$ cat src/rtl/sprite_motion_ctrl.sv
// Game-object controller: dragon/robot/missile positions, lives, score and
// the IDLE/PLAY/HIT/OVER game state, advanced once per game tick.
module sprite_motion_ctrl #(
    parameter logic [9:0] D_X0        = 10'd40,
    parameter logic [9:0] D_Y0        = 10'd225,
    parameter logic [9:0] R_X0        = 10'd560,
    parameter logic [9:0] Y_MAX       = 10'd450,
    parameter logic [9:0] D_STEP      = 10'd4,
    parameter logic [9:0] R_STEP      = 10'd2,
    parameter logic [9:0] M_STEP      = 10'd8,
    parameter int         FIRE_PERIOD = 16,
    parameter int         HIT_TICKS   = 32,
    parameter logic [1:0] LIVES       = 2'd3
) (
    input  logic       clk_22,
    input  logic       rst,
    input  logic       start,
    input  logic       btn_up,
    input  logic       btn_down,
    input  logic [1:0] Event,
    output logic [9:0] d_x,
    output logic [9:0] d_y,
    output logic [9:0] r_x,
    output logic [9:0] r_y,
    output logic [9:0] m_x,
    output logic [9:0] m_y,
    output logic       d_valid,
    output logic       r_valid,
    output logic       m_valid,
    output logic [1:0] lives,
    output logic [7:0] score,
    output logic       game_over
);

    localparam int FW = $clog2(FIRE_PERIOD + 1);
    localparam int HW = $clog2(HIT_TICKS + 1);
    localparam logic [FW-1:0] FIRE_LAST = FW'(FIRE_PERIOD - 1);
    localparam logic [FW-1:0] FIRE_MAX  = FW'(FIRE_PERIOD);
    localparam logic [HW-1:0] HIT_LAST  = HW'(HIT_TICKS - 1);
    localparam logic [9:0]    M_XOFS    = 10'd56;
    localparam logic [9:0]    M_YOFS    = 10'd9;

    typedef enum logic [1:0] {S_IDLE, S_PLAY, S_HIT, S_OVER} state_t;

    state_t        state;
    logic [1:0]    ev_meta, ev_s, ev_prev;
    logic          r_down;
    logic [FW-1:0] fire_tmr;
    logic [HW-1:0] hit_tmr;

    logic          new_ev, r_down_mv, launch_ok;
    logic [9:0]    d_y_mv, r_x_mv, r_y_mv;

    // Candidate next positions; bounds are tested before any subtraction.
    always_comb begin
        new_ev    = (ev_s != 2'b00) && (ev_s != ev_prev);
        d_y_mv    = d_y;
        if (btn_up && !btn_down)
            d_y_mv = (d_y < D_STEP) ? 10'd0 : d_y - D_STEP;
        else if (btn_down && !btn_up)
            d_y_mv = (d_y > Y_MAX - D_STEP) ? Y_MAX : d_y + D_STEP;

        r_y_mv    = r_y;
        r_down_mv = r_down;
        if (r_down) begin
            if (r_y > Y_MAX - R_STEP) begin
                r_y_mv    = Y_MAX;
                r_down_mv = 1'b0;
            end else begin
                r_y_mv = r_y + R_STEP;
            end
        end else begin
            if (r_y < R_STEP) begin
                r_y_mv    = 10'd0;
                r_down_mv = 1'b1;
            end else begin
                r_y_mv = r_y - R_STEP;
            end
        end

        r_x_mv    = (r_x < R_STEP) ? R_X0 : r_x - R_STEP;
        // Launch on the tick the timer reaches FIRE_PERIOD, or any later tick once the robot is far enough right.
        launch_ok = (fire_tmr >= FIRE_LAST) && (r_x_mv >= M_XOFS + M_STEP);
    end

    always_ff @(posedge clk_22 or posedge rst) begin
        if (rst) begin
            state     <= S_IDLE;
            ev_meta   <= 2'b00;
            ev_s      <= 2'b00;
            ev_prev   <= 2'b00;
            d_x       <= D_X0;
            d_y       <= D_Y0;
            r_x       <= R_X0;
            r_y       <= 10'd0;
            r_down    <= 1'b1;
            m_x       <= 10'd0;
            m_y       <= 10'd0;
            d_valid   <= 1'b0;
            r_valid   <= 1'b0;
            m_valid   <= 1'b0;
            lives     <= LIVES;
            score     <= 8'd0;
            game_over <= 1'b0;
            fire_tmr  <= '0;
            hit_tmr   <= '0;
        end else begin
            ev_meta <= Event;
            ev_s    <= ev_meta;
            ev_prev <= ev_s;

            case (state)
                S_IDLE, S_OVER: begin
                    if (start) begin
                        state     <= S_PLAY;
                        d_x       <= D_X0;
                        d_y       <= D_Y0;
                        r_x       <= R_X0;
                        r_y       <= 10'd0;
                        r_down    <= 1'b1;
                        m_x       <= 10'd0;
                        m_y       <= 10'd0;
                        d_valid   <= 1'b1;
                        r_valid   <= 1'b1;
                        m_valid   <= 1'b0;
                        lives     <= LIVES;
                        score     <= 8'd0;
                        game_over <= 1'b0;
                        fire_tmr  <= '0;
                        hit_tmr   <= '0;
                    end
                end

                S_PLAY: begin
                    if (new_ev) begin
                        if (ev_s[1] == 1'b0 || ev_s[0] == 1'b1) begin
                            r_x    <= R_X0;
                            r_y    <= 10'd0;
                            r_down <= 1'b1;
                        end
                        if (ev_s == 2'b01) begin
                            if (score != 8'hFF)
                                score <= score + 8'd1;
                        end else begin
                            if (lives != 2'd0)
                                lives <= lives - 2'd1;
                            if (lives <= 2'd1) begin
                                state     <= S_OVER;
                                game_over <= 1'b1;
                                d_valid   <= 1'b0;
                                r_valid   <= 1'b0;
                                m_valid   <= 1'b0;
                            end else begin
                                state    <= S_HIT;
                                hit_tmr  <= '0;
                                m_valid  <= 1'b0;
                                fire_tmr <= '0;
                            end
                        end
                    end else begin
                        d_y    <= d_y_mv;
                        r_x    <= r_x_mv;
                        r_y    <= r_y_mv;
                        r_down <= r_down_mv;
                        if (m_valid) begin
                            if (m_x < M_STEP)
                                m_valid <= 1'b0;
                            else
                                m_x <= m_x - M_STEP;
                        end else if (launch_ok) begin
                            m_valid  <= 1'b1;
                            m_x      <= r_x_mv - M_XOFS;
                            m_y      <= r_y_mv + M_YOFS;
                            fire_tmr <= '0;
                        end else if (fire_tmr != FIRE_MAX) begin
                            fire_tmr <= fire_tmr + FW'(1);
                        end
                    end
                end

                S_HIT: begin
                    if (hit_tmr == HIT_LAST) begin
                        state   <= S_PLAY;
                        d_y     <= D_Y0;
                        d_valid <= 1'b1;
                    end else begin
                        hit_tmr <= hit_tmr + HW'(1);
                        if (hit_tmr[1:0] == 2'b11)
                            d_valid <= ~d_valid;
                    end
                end

                default: state <= S_IDLE;
            endcase
        end
    end

endmodule

$ cat config.mk
export PLATFORM = asap7
export DESIGN_NAME = sprite_motion_ctrl
export DESIGN_NICKNAME = d
export VERILOG_FILES = /design/src/rtl/sprite_motion_ctrl.sv
export SDC_FILE = /design/constraint.sdc
export NUM_CORES = 1
export LEC_CHECK = 0
export ABC_AREA = 1
export BUFFER_PORTS_ARGS = -buffer_cell BUFx4_ASAP7_75t_R
export CELL_PAD_IN_SITES_DETAIL_PLACEMENT = 1
export CELL_PAD_IN_SITES_GLOBAL_PLACEMENT = 1
export CORE_MARGIN = 1
export CORE_UTILIZATION = 45
export CORNER = TC
export CTS_CLUSTER_DIAMETER = 15
export DETAILED_ROUTE_END_ITERATION = 6
export PLACE_DENSITY_LB_ADDON = 0.3
export SLEW_MARGIN = 10
export SYNTH_ARGS = -nofsm -noshare
export SYNTH_HDL_FRONTEND = slang
export SYNTH_SLANG_ARGS = --single-unit
export TNS_END_PERCENT = 50
$ cat constraint.sdc
# times in ps, capacitances in fF
create_clock -name clk_22 -period 980 [get_ports clk_22]
set_input_delay 147 -clock clk_22 [delete_from_list [all_inputs] [get_ports clk_22]]
set_output_delay 147 -clock clk_22 [all_outputs]
set_load 2 [all_outputs]
==> flow_summary.ini, run 1 <==
[pwr]
clockPowerShare_pct = 11.8
seqPwrFrac_pct = 26.2
power_switching_uw = 248
power.density_nw_per_um2 = 5240
ir_worst_vdd_mv = 1.63
power.total_uw = 518
p_sw_share_pct = 47.9
p_leak_uw = 0.0761
p_int_uw = 269
comb_power_share_pct = 61.9

[timing]
whs_ps = 42.3
fin_crit_ps = 497
skew_ps = 5.37
worstMarginPinSlew_ps = 152
finalCritPeriodShare_pct = 50.8
max_freq_ghz = 2.01
fin_tns_setup_ps = 0
drv_slew = 0
finalSetupViolCount = 0
slew_headroom_pct = 52.6
final_hold_viol_count = 0
rsz0062_at_grt = no

[placed_design]
dp.cells = 891
dp_hpwl_um = 1410
place_congestion = 0.558
port_buffers = 70

[floorplan]
core_um2 = 186
rows = 50
die_w_um = 15.8
die_y_um = 15.8
dieArea_um2 = 250
start_util_pct = 46.1
io_pins = 81

[finish]
syn_to_final_growth_pct = 15.2
drive_gt1_share_pct = 27.0
nNetsFinal = 809
instances_no_fill = 907
antenna_cells = 0

[clocking]
cts_tree = done
htree_levels = 3
path_clk_slew_ps = 28
post_cts_resized = 0
hold_buffers = 0
cts_made_buffers = 9
cts_root_buffer = BUFx4
cts_buffer_depth = 2
clkLatencyLatePin_ps = 66
cts_sinks = 84
post-cts-setup-buffer-count = 0

[worst_setup_path]
worstSetupEndpointType = flop
cp-startpoint = state[1]
worstSetupStartpointType = flop
reg2reg_from = state[1]
crit_chain = INVx1 -> NOR2x2 -> INVx2 -> NOR2x2 -> INVx3 -> NAND2x2 -> OAI21x1 -> AOI21x1 -> NAND2x1 -> OAI22x1
crit_arrival_ps = 543
path_buf_inv = 3
critPathMaxFanout = 26
cp_common_cell = NOR2x2
cp_top_family = simple AND/OR/NAND/NOR gates
worst_path_largest_cell_delay_ps = 78
crit_required_ps = 1025
crit_slowest_cell = DFFASRHQNx1
worstSetupPathType = reg2reg

[route]
routed-wl-m4_um = 127
wl_m2_um = 697
m3_length_um = 925
drc_errors = 0
dr.first_iter.drc_count = 104
postRouteAntennaNets = 0
vias = 6057
highest_layer = M5
vias_per_cell = 6.68
drt_pass1_iterations = 3
drt_wl_total_um = 1790
wl_per_cell_um = 1.97

[yosys]
synth_most_common_cell = INVx1
ys.warnings.count = 1
syn_area_per_cell_um2 = 0.131
synth_cell_types = 42
syn_inst = 655
yosys.area.top_type = DFFASRHQNx1
ys.flop_type = DFFASRHQNx1
synth_common_cells = 106 x INVx1, 84 x DFFASRHQNx1, 63 x NAND2x1
synth.cell_area_um2 = 85.8
seq_area_frac_synth_pct = 37.1
synth.area.top_cells = DFFASRHQNx1 37%, NAND2x1 6.4%, NOR2x1 5.9%
synth-async-reset-ratio_pct = 100
ys_ff_latch = 84
synth.top_cell.area_share_pct = 37.1

[global_route]
grt.total_usage_pct = 9.08
grt_max_degree = 47
grt.overflow.total = 0
grt_pass1_wl_um = 2950
grt_pass1_vias = 6003

[hold_path]
hold_class = reg2reg
worstHoldStart = ev_meta[1]

[flow_run]
cap_violations = 0

[status]
status = complete, no violations
==> placed cells by master (no fill, tap or decap), drive strengths merged <==
cell	n
INV	133
AO32	18
TIELO	8
AOI22	4
OR2	3
OR3	17
AO221	1
AND3	18
BUF	82
AOI21	22
AND4	1
OAI22	11
AO21	42
DFFASRHQN	84
NAND2	77
XNOR2	1
AO22	8
XOR2	23
AND2	26
NOR3	4
TIEHI	86
NAND3	11
OR4	1
OA21	19
OAI21	38
NOR2	66
OA211	3
==> power groups by stage <==
stage          clock network, uW  registers, uW  logic, uW
2_1_floorplan                  0            132        274
5_1_grt                     65.5            138        337
3_3_place_gp                   0            137        316
6_report                    61.1            136        321
4_1_cts                     62.2            136        322
3_5_place_dp                   0            138        321
==> logic make-up after synthesis <==
family	synth area share, %
XOR/XNOR	4.49
buffers and inverters	10.2
other	0.102
AO/OA/AOI/OAI	21.6
flip-flops	37.1
AND/OR/NAND/NOR	26.4
==> metal layers <==
metal	up-vias	GRT usage, %
M6	0	0
M7	-	0
M1	2291	-
M3	286	19.3
M5	0	1.73
M2	3435	20.6
M4	45	2.39
==> registers in the layout, summed over array words and instances (netlist names) <==
register,cells
d_y,10
m_x,10
m_y,10
r_x,10
r_y,10
score,8
hit_tmr,6
fire_tmr,5
ev_meta,2
ev_prev,2
ev_s,2
lives,2
state,2
d_valid,1
game_over,1
m_valid,1
r_down,1
r_valid,1
==> worst paths after layout <==
| path | cells after the start | slack, ps | end |
|---|---|---|---|
| worst min register to register | 1 | 42 | ev_s[1] |
| worst max register to register | 10 | 483 | m_x[5] |
| worst min-delay path | 1 | 42 | ev_s[1] |
| min in group asynchronous | 2 | 107 | d_y[9] |
| max in group asynchronous | 3 | 709 | r_x[4] |
| worst max-delay path | 10 | 483 | m_x[5] |
==> final cells by class <==
type / instances / area [um^2]
Tie cell: 94 / 4.11
Sequential cell: 84 / 31.8
Clock buffer: 11 / 1.20
Inverter: 128 / 6.01
Clock inverter: 5 / 0.423
Timing Repair Buffer: 71 / 7.23
Multi-Input combinational cell: 414 / 45.1
Fill cell: 1338 / 87.1
Tap cell: 100 / 2.92
==> worst reg2reg max path: stages, from the launching register on <==
cell         delay [ps]
DFFASRHQNx1          78
INVx1                27
NOR2x2               54
INVx2                83
NOR2x2               50
INVx3                23
NAND2x2              18
OAI21x1              15
AOI21x1              58
NAND2x1              48
OAI22x1              22
==> per-stage QoR <==
step / instance area (um^2) / setup slack [ps] / utilization [%]
finish: 98.8 / 483 / 53.1
floorplan: 89.8 / 497 / -
global route: 98.8 / 455 / 53.1
CTS: 98.8 / 493 / 53.1
detailed placement: 97.2 / 495 / 52.3
global placement: 97.2 / 507 / 52.3
(Power assumes the default switching activity.)
==> run 2: changes to the inputs <==
--- a/config.mk
+++ b/config.mk
@@ -5,7 +5,7 @@
 export SDC_FILE = /design/constraint.sdc
 export NUM_CORES = 1
 export LEC_CHECK = 0
-export ABC_AREA = 1
+export ABC_AREA = 0
 export BUFFER_PORTS_ARGS = -buffer_cell BUFx4_ASAP7_75t_R
 export CELL_PAD_IN_SITES_DETAIL_PLACEMENT = 1
 export CELL_PAD_IN_SITES_GLOBAL_PLACEMENT = 1
==> constraint.sdc (replaced) <==
# times in ps, capacitances in fF
create_clock -name clk_22 -period 490 [get_ports clk_22]
set_input_delay 73.5 -clock clk_22 [delete_from_list [all_inputs] [get_ports clk_22]]
set_output_delay 73.5 -clock clk_22 [all_outputs]
set_load 2 [all_outputs]
==> flow_summary.ini, run 2 <==
[floorplan]
dieArea_um2 = 247
io_pins = 81
start_util_pct = 45.9
die_w_um = 15.7
rows = 50
die_y_um = 15.7
core_um2 = 184

[route]
m3_length_um = 982
wl_m2_um = 721
vias = 6538
postRouteAntennaNets = 0
drc_errors = 0
dr.first_iter.drc_count = 160
routed-wl-m4_um = 159
vias_per_cell = 7.45
drt_wl_total_um = 1910
wl_per_cell_um = 2.18
highest_layer = M5
drt_pass1_iterations = 4

[pwr]
seqPwrFrac_pct = 27.8
ir_worst_vdd_mv = 2.46
power.density_nw_per_um2 = 9050
p_sw_share_pct = 45.5
p_leak_uw = 0.0793
power_switching_uw = 401
p_int_uw = 480
clockPowerShare_pct = 14.5
comb_power_share_pct = 57.6

[yosys]
ys.flop_type = DFFASRHQNx1
synth_cell_types = 45
synth_most_common_cell = INVx1
seq_area_frac_synth_pct = 37.6
ys.warnings.count = 1
synth.top_cell.area_share_pct = 37.6
syn_inst = 642
ys_ff_latch = 84
synth.area.top_cells = DFFASRHQNx1 38%, AO21x1 6.0%, INVx1 5.2%
synth_common_cells = 100 x INVx1, 84 x DFFASRHQNx1, 58 x AO21x1
synth.cell_area_um2 = 84.7
yosys.area.top_type = DFFASRHQNx1
synth-async-reset-ratio_pct = 100
syn_area_per_cell_um2 = 0.132

[worst_setup_path]
crit_arrival_ps = 464
worstSetupEndpointType = flop
critPathMaxFanout = 23
crit_required_ps = 550
worstSetupStartpointType = flop
worstSetupPathType = reg2reg

[timing]
fin_tns_setup_ps = 0
fin_crit_ps = 405
rsz0062_at_grt = no
worstMarginPinSlew_ps = 186
max_freq_ghz = 2.47
skew_ps = 4.72
finalSetupViolCount = 0
finalCritPeriodShare_pct = 82.6
fin_ws_ps = 85.4
slew_headroom_pct = 41.8
final_hold_viol_count = 0
drv_slew = 0

[finish]
syn_to_final_growth_pct = 14.9
antenna_cells = 0
final_core_util_pct = 52.8
drive_gt1_share_pct = 27.4
layout_commonest_cell = INVx1
mostFrequentLayoutCells = 99 x INVx1, 86 x TIEHIx1, 84 x DFFASRHQNx1
nNetsFinal = 780
fill_cells = 1270
instances_no_fill = 878

[clocking]
cts_tree = done
htree_levels = 3
cts_buffer_depth = 2
cts_sinks = 84
clkLatencyLatePin_ps = 65
post-cts-setup-buffer-count = 0
path_clk_slew_ps = 25
post_cts_resized = 0
hold_buffers = 0
cts_made_buffers = 9
cts_root_buffer = BUFx4

[placed_design]
place_ws_ps = 92.4
place_congestion = 0.566
dp.cells = 862
dp_hpwl_um = 1440
port_buffers = 70

[global_route]
grt.overflow.total = 0
grt.total_usage_pct = 9.27
grt_pass1_wl_um = 3000
grt_pass1_vias = 6031
grt_max_degree = 57

[hold_path]
hold_class = in2reg

[flow_run]
cap_violations = 0

[status]
status = complete, no violations
-- run 2: changes by cell type after synthesis, sizes merged, moves of 10 or more --
cell   before  now
AND3       18   33
AND4        1   13
AO21       42   59
AOI21      22   10
BUF        27   51
INV       128  100
NAND2      77   25
NOR2       66   20
OA211       3   13
OAI21      38   17
OR2         3   14
XNOR2       1   21
XOR2       23    3
-- run 2: path summary, 6_finish.rpt --
| check | start | end | slack, ps | cells past startpoint |
|---|---|---|---|---|
| worst max-delay path | state[0] | m_y[7] | 85 | 6 |
| worst min-delay path | Event[1] | ev_meta[1] | 14 | 1 |
| worst max register to register | state[0] | m_y[7] | 85 | 6 |
| worst min register to register | ev_meta[0] | ev_s[0] | 47 | 1 |
| max in group asynchronous | rst | r_y[6] | 327 | 3 |
| min in group asynchronous | rst | m_x[3] | 51 | 2 |
-- run 2: worst max-delay path, cell delays in order, from the launching register on --
cell	delay [ps]
DFFASRHQNx1	78
INVx1	34
AND2x2	60
NAND2x1	58
NOR3x1	65
OA211x2	67
AO221x1	31
-- run 2: through the flow --
step	hold WS, ps	cell area, um^2	total power, uW
3_3_place_gp	47.9	95.6	747
6_report	13.8	97.3	881
4_1_cts	11.1	97.3	883
2_1_floorplan	46.6	88.7	673
5_1_grt	7.70	97.3	915
3_5_place_dp	47.8	95.6	755
-- run 2: logic make-up after synthesis --
group	count (synthesis)	share of synthesized area [%]
compound gates	198	27.2
xor+xnor	24	4.56
buf+inv	151	9.93
flops	84	37.6
other cells	2	0.103
simple gates	183	20.6
-- run 2: cell type report --
type / count / area (um^2) / share of cell area (%)
clock buffer: 13 / 1.52 / 1.56
timing repair buffer: 79 / 7.93 / 8.15
multi-input combinational: 405 / 44.4 / 45.6
tie: 94 / 4.11 / 4.22
inverter: 100 / 4.40 / 4.52
clock inverter: 3 / 0.233 / 0.240
sequential: 84 / 31.8 / 32.7
tap: 100 / 2.92 / 3.00
-- run 2: per-layer routing --
metal,up-vias,track usage [%]
M1,2411,-
M2,3714,21.4
M3,358,19.3
M4,55,2.04
M5,0,2.26
M6,0,0
M7,-,0
-- run 2: power by group through the flow --
stage                     sequential [uW]  combinational (uW)  clock (uW)
after global placement                248                 499           0
after global routing                  249                 530         137
after floorplan                       222                 451           0
after CTS                             245                 508         131
after detailed placement              249                 506           0
final                                 245                 508         128
==> run 3: changes to the inputs <==
==> constraint.sdc (replaced) <==
# times in ps, capacitances in fF
create_clock -name clk_22 -period 410 [get_ports clk_22]
set_input_delay 61.5 -clock clk_22 [delete_from_list [all_inputs] [get_ports clk_22]]
set_output_delay 61.5 -clock clk_22 [all_outputs]
set_load 2 [all_outputs]
==> flow_summary.ini, run 3 (synthesized netlist as in run 2, its figures left out) <==
[route]
wl_m2_um = 729
vias_per_cell = 7.33
wl_per_cell_um = 2.19
drt_wl_total_um = 1970
drt_pass1_iterations = 4
dr.first_iter.drc_count = 181
postRouteAntennaNets = 0
vias = 6573
drc_errors = 0
m3_length_um = 1040
routed-wl-m4_um = 152

[hold_path]
hold_class = in2reg

[worst_setup_path]
worstSetupStartpointType = flop
critPathMaxFanout = 23
worst_path_largest_cell_delay_ps = 79
crit_required_ps = 472
cp_common_cell = AND2x2
crit_slowest_cell = DFFASRHQNx1
worstSetupPathType = reg2reg
crit_arrival_ps = 447
worstSetupEndpointType = flop
crit_chain = INVx1 -> AND2x2 -> NAND2x1 -> NOR3x1 -> BUFx3 -> AND2x2 -> AO221x1

[timing]
skew_ps = 5.84
drv_slew = 0
rsz0062_at_grt = no
finalCritPeriodShare_pct = 94.0
fin_crit_ps = 385
slew_headroom_pct = 36.7
max_freq_ghz = 2.59
worstMarginPinSlew_ps = 203
fin_tns_setup_ps = 0
finalSetupViolCount = 0
final_hold_viol_count = 0

[placed_design]
dpl-instance-area_um2 = 97.1
place_congestion = 0.608
port_buffers = 70
dp.cells = 879
dp_hpwl_um = 1520

[finish]
layout_commonest_cell = INVx1
syn_to_final_growth_pct = 17.0
instances_no_fill = 897
multi_input_area_um2 = 44.4
antenna_cells = 0
register_area_um2 = 31.8
design_area_um2 = 99.1
drive_gt1_share_pct = 29.1
nNetsFinal = 799
fill_cells = 1329
mostFrequentLayoutCells = 99 x INVx1, 86 x TIEHIx1, 84 x DFFASRHQNx1

[pwr]
ir_worst_vdd_mv = 3.42
p_int_uw = 572
power_switching_uw = 495
seqPwrFrac_pct = 26.6
p_sw_share_pct = 46.4
p_leak_uw = 0.0823
clockPowerShare_pct = 14.1
power.density_nw_per_um2 = 10800
comb_power_share_pct = 59.3
power.total_uw = 1070

[clocking]
cts_tree = done
cts_root_buffer = BUFx4
htree_levels = 3
cts_sinks = 84
post_cts_resized = 0
clkLatencyLatePin_ps = 68
cts_buffer_depth = 2
cts_made_buffers = 9
path_clk_slew_ps = 29

[global_route]
grt_max_degree = 60
grt.overflow.total = 0
grt_pass1_vias = 6339
grt_pass1_wl_um = 3140
grt.total_usage_pct = 9.77

[status]
status = complete, no violations

[floorplan]
rows = 50
io_pins = 81
dieArea_um2 = 247
start_util_pct = 45.9
die_w_um = 15.7
die_y_um = 15.7
core_um2 = 184

[flow_run]
cap_violations = 0
[run 3: metal layers]
metal | share of wire, % | vias to the layer above | track usage [%]
M1 | - | 2449 | -
M2 | 37 | 3732 | 21.7
M3 | 53 | 338 | 21.2
M7 | 0 | - | 0
M5 | 2.4 | 0 | 2.42
M4 | 7.7 | 54 | 2.11
M6 | 0 | 0 | 0
[run 3: worst paths after layout]
path,from,end,slack [ps],depth (start not counted)
min reg2reg,ev_meta[1],ev_s[1],45,1
min,Event[0],ev_meta[0],16,2
min in group asynchronous,rst,state[0],41,2
max reg2reg,state[0],m_y[7],25,7
max in group asynchronous,rst,score[4],260,3
max,state[0],m_y[7],25,7
[run 3: timing repair]
| item | CTS | global route |
|---|---|---|
| setup buffers | 0 | 0 |
| endpoints found under the hold margin | 2 | 0 |
| hold buffers | 2 | 0 |
[run 3: power groups by stage]
| stage | sequential (uW) | combinational (uW) | clock [uW] |
|---|---|---|---|
| after floorplan | 265 | 539 | 0 |
| after global placement | 286 | 621 | 0 |
| after detailed placement | 289 | 632 | 0 |
| after CTS | 283 | 634 | 152 |
| after global routing | 287 | 661 | 160 |
| final | 283 | 633 | 151 |
[run 3: cell type report]
class / count / share of cell area [%]
multi-input combinational: 405 / 44.8
sequential: 84 / 32.1
timing repair buffer: 98 / 9.65
inverter: 100 / 4.44
tie: 94 / 4.15
tap: 100 / 2.94
clock buffer: 10 / 1.10
clock inverter: 6 / 0.780
[run 3: worst max-delay path, delay by kind of cell (launching register included)]
kind / cells / cell delay [ps]
simple gates: 4 / 197
flops: 1 / 79
buf+inv: 2 / 71
compound gates: 1 / 28
[run 3: metrics by stage]
stage / setup slack [ps] / utilization, % / hold slack [ps]
floorplan: 12.2 / - / 46.6
CTS: 24.7 / 53.7 / 13.4
finish: 24.6 / 53.7 / 15.8
detailed placement: 30.1 / 52.6 / 49.2
global route: 5.82 / 53.7 / 9.69
global placement: 38.9 / 52.6 / 48.4
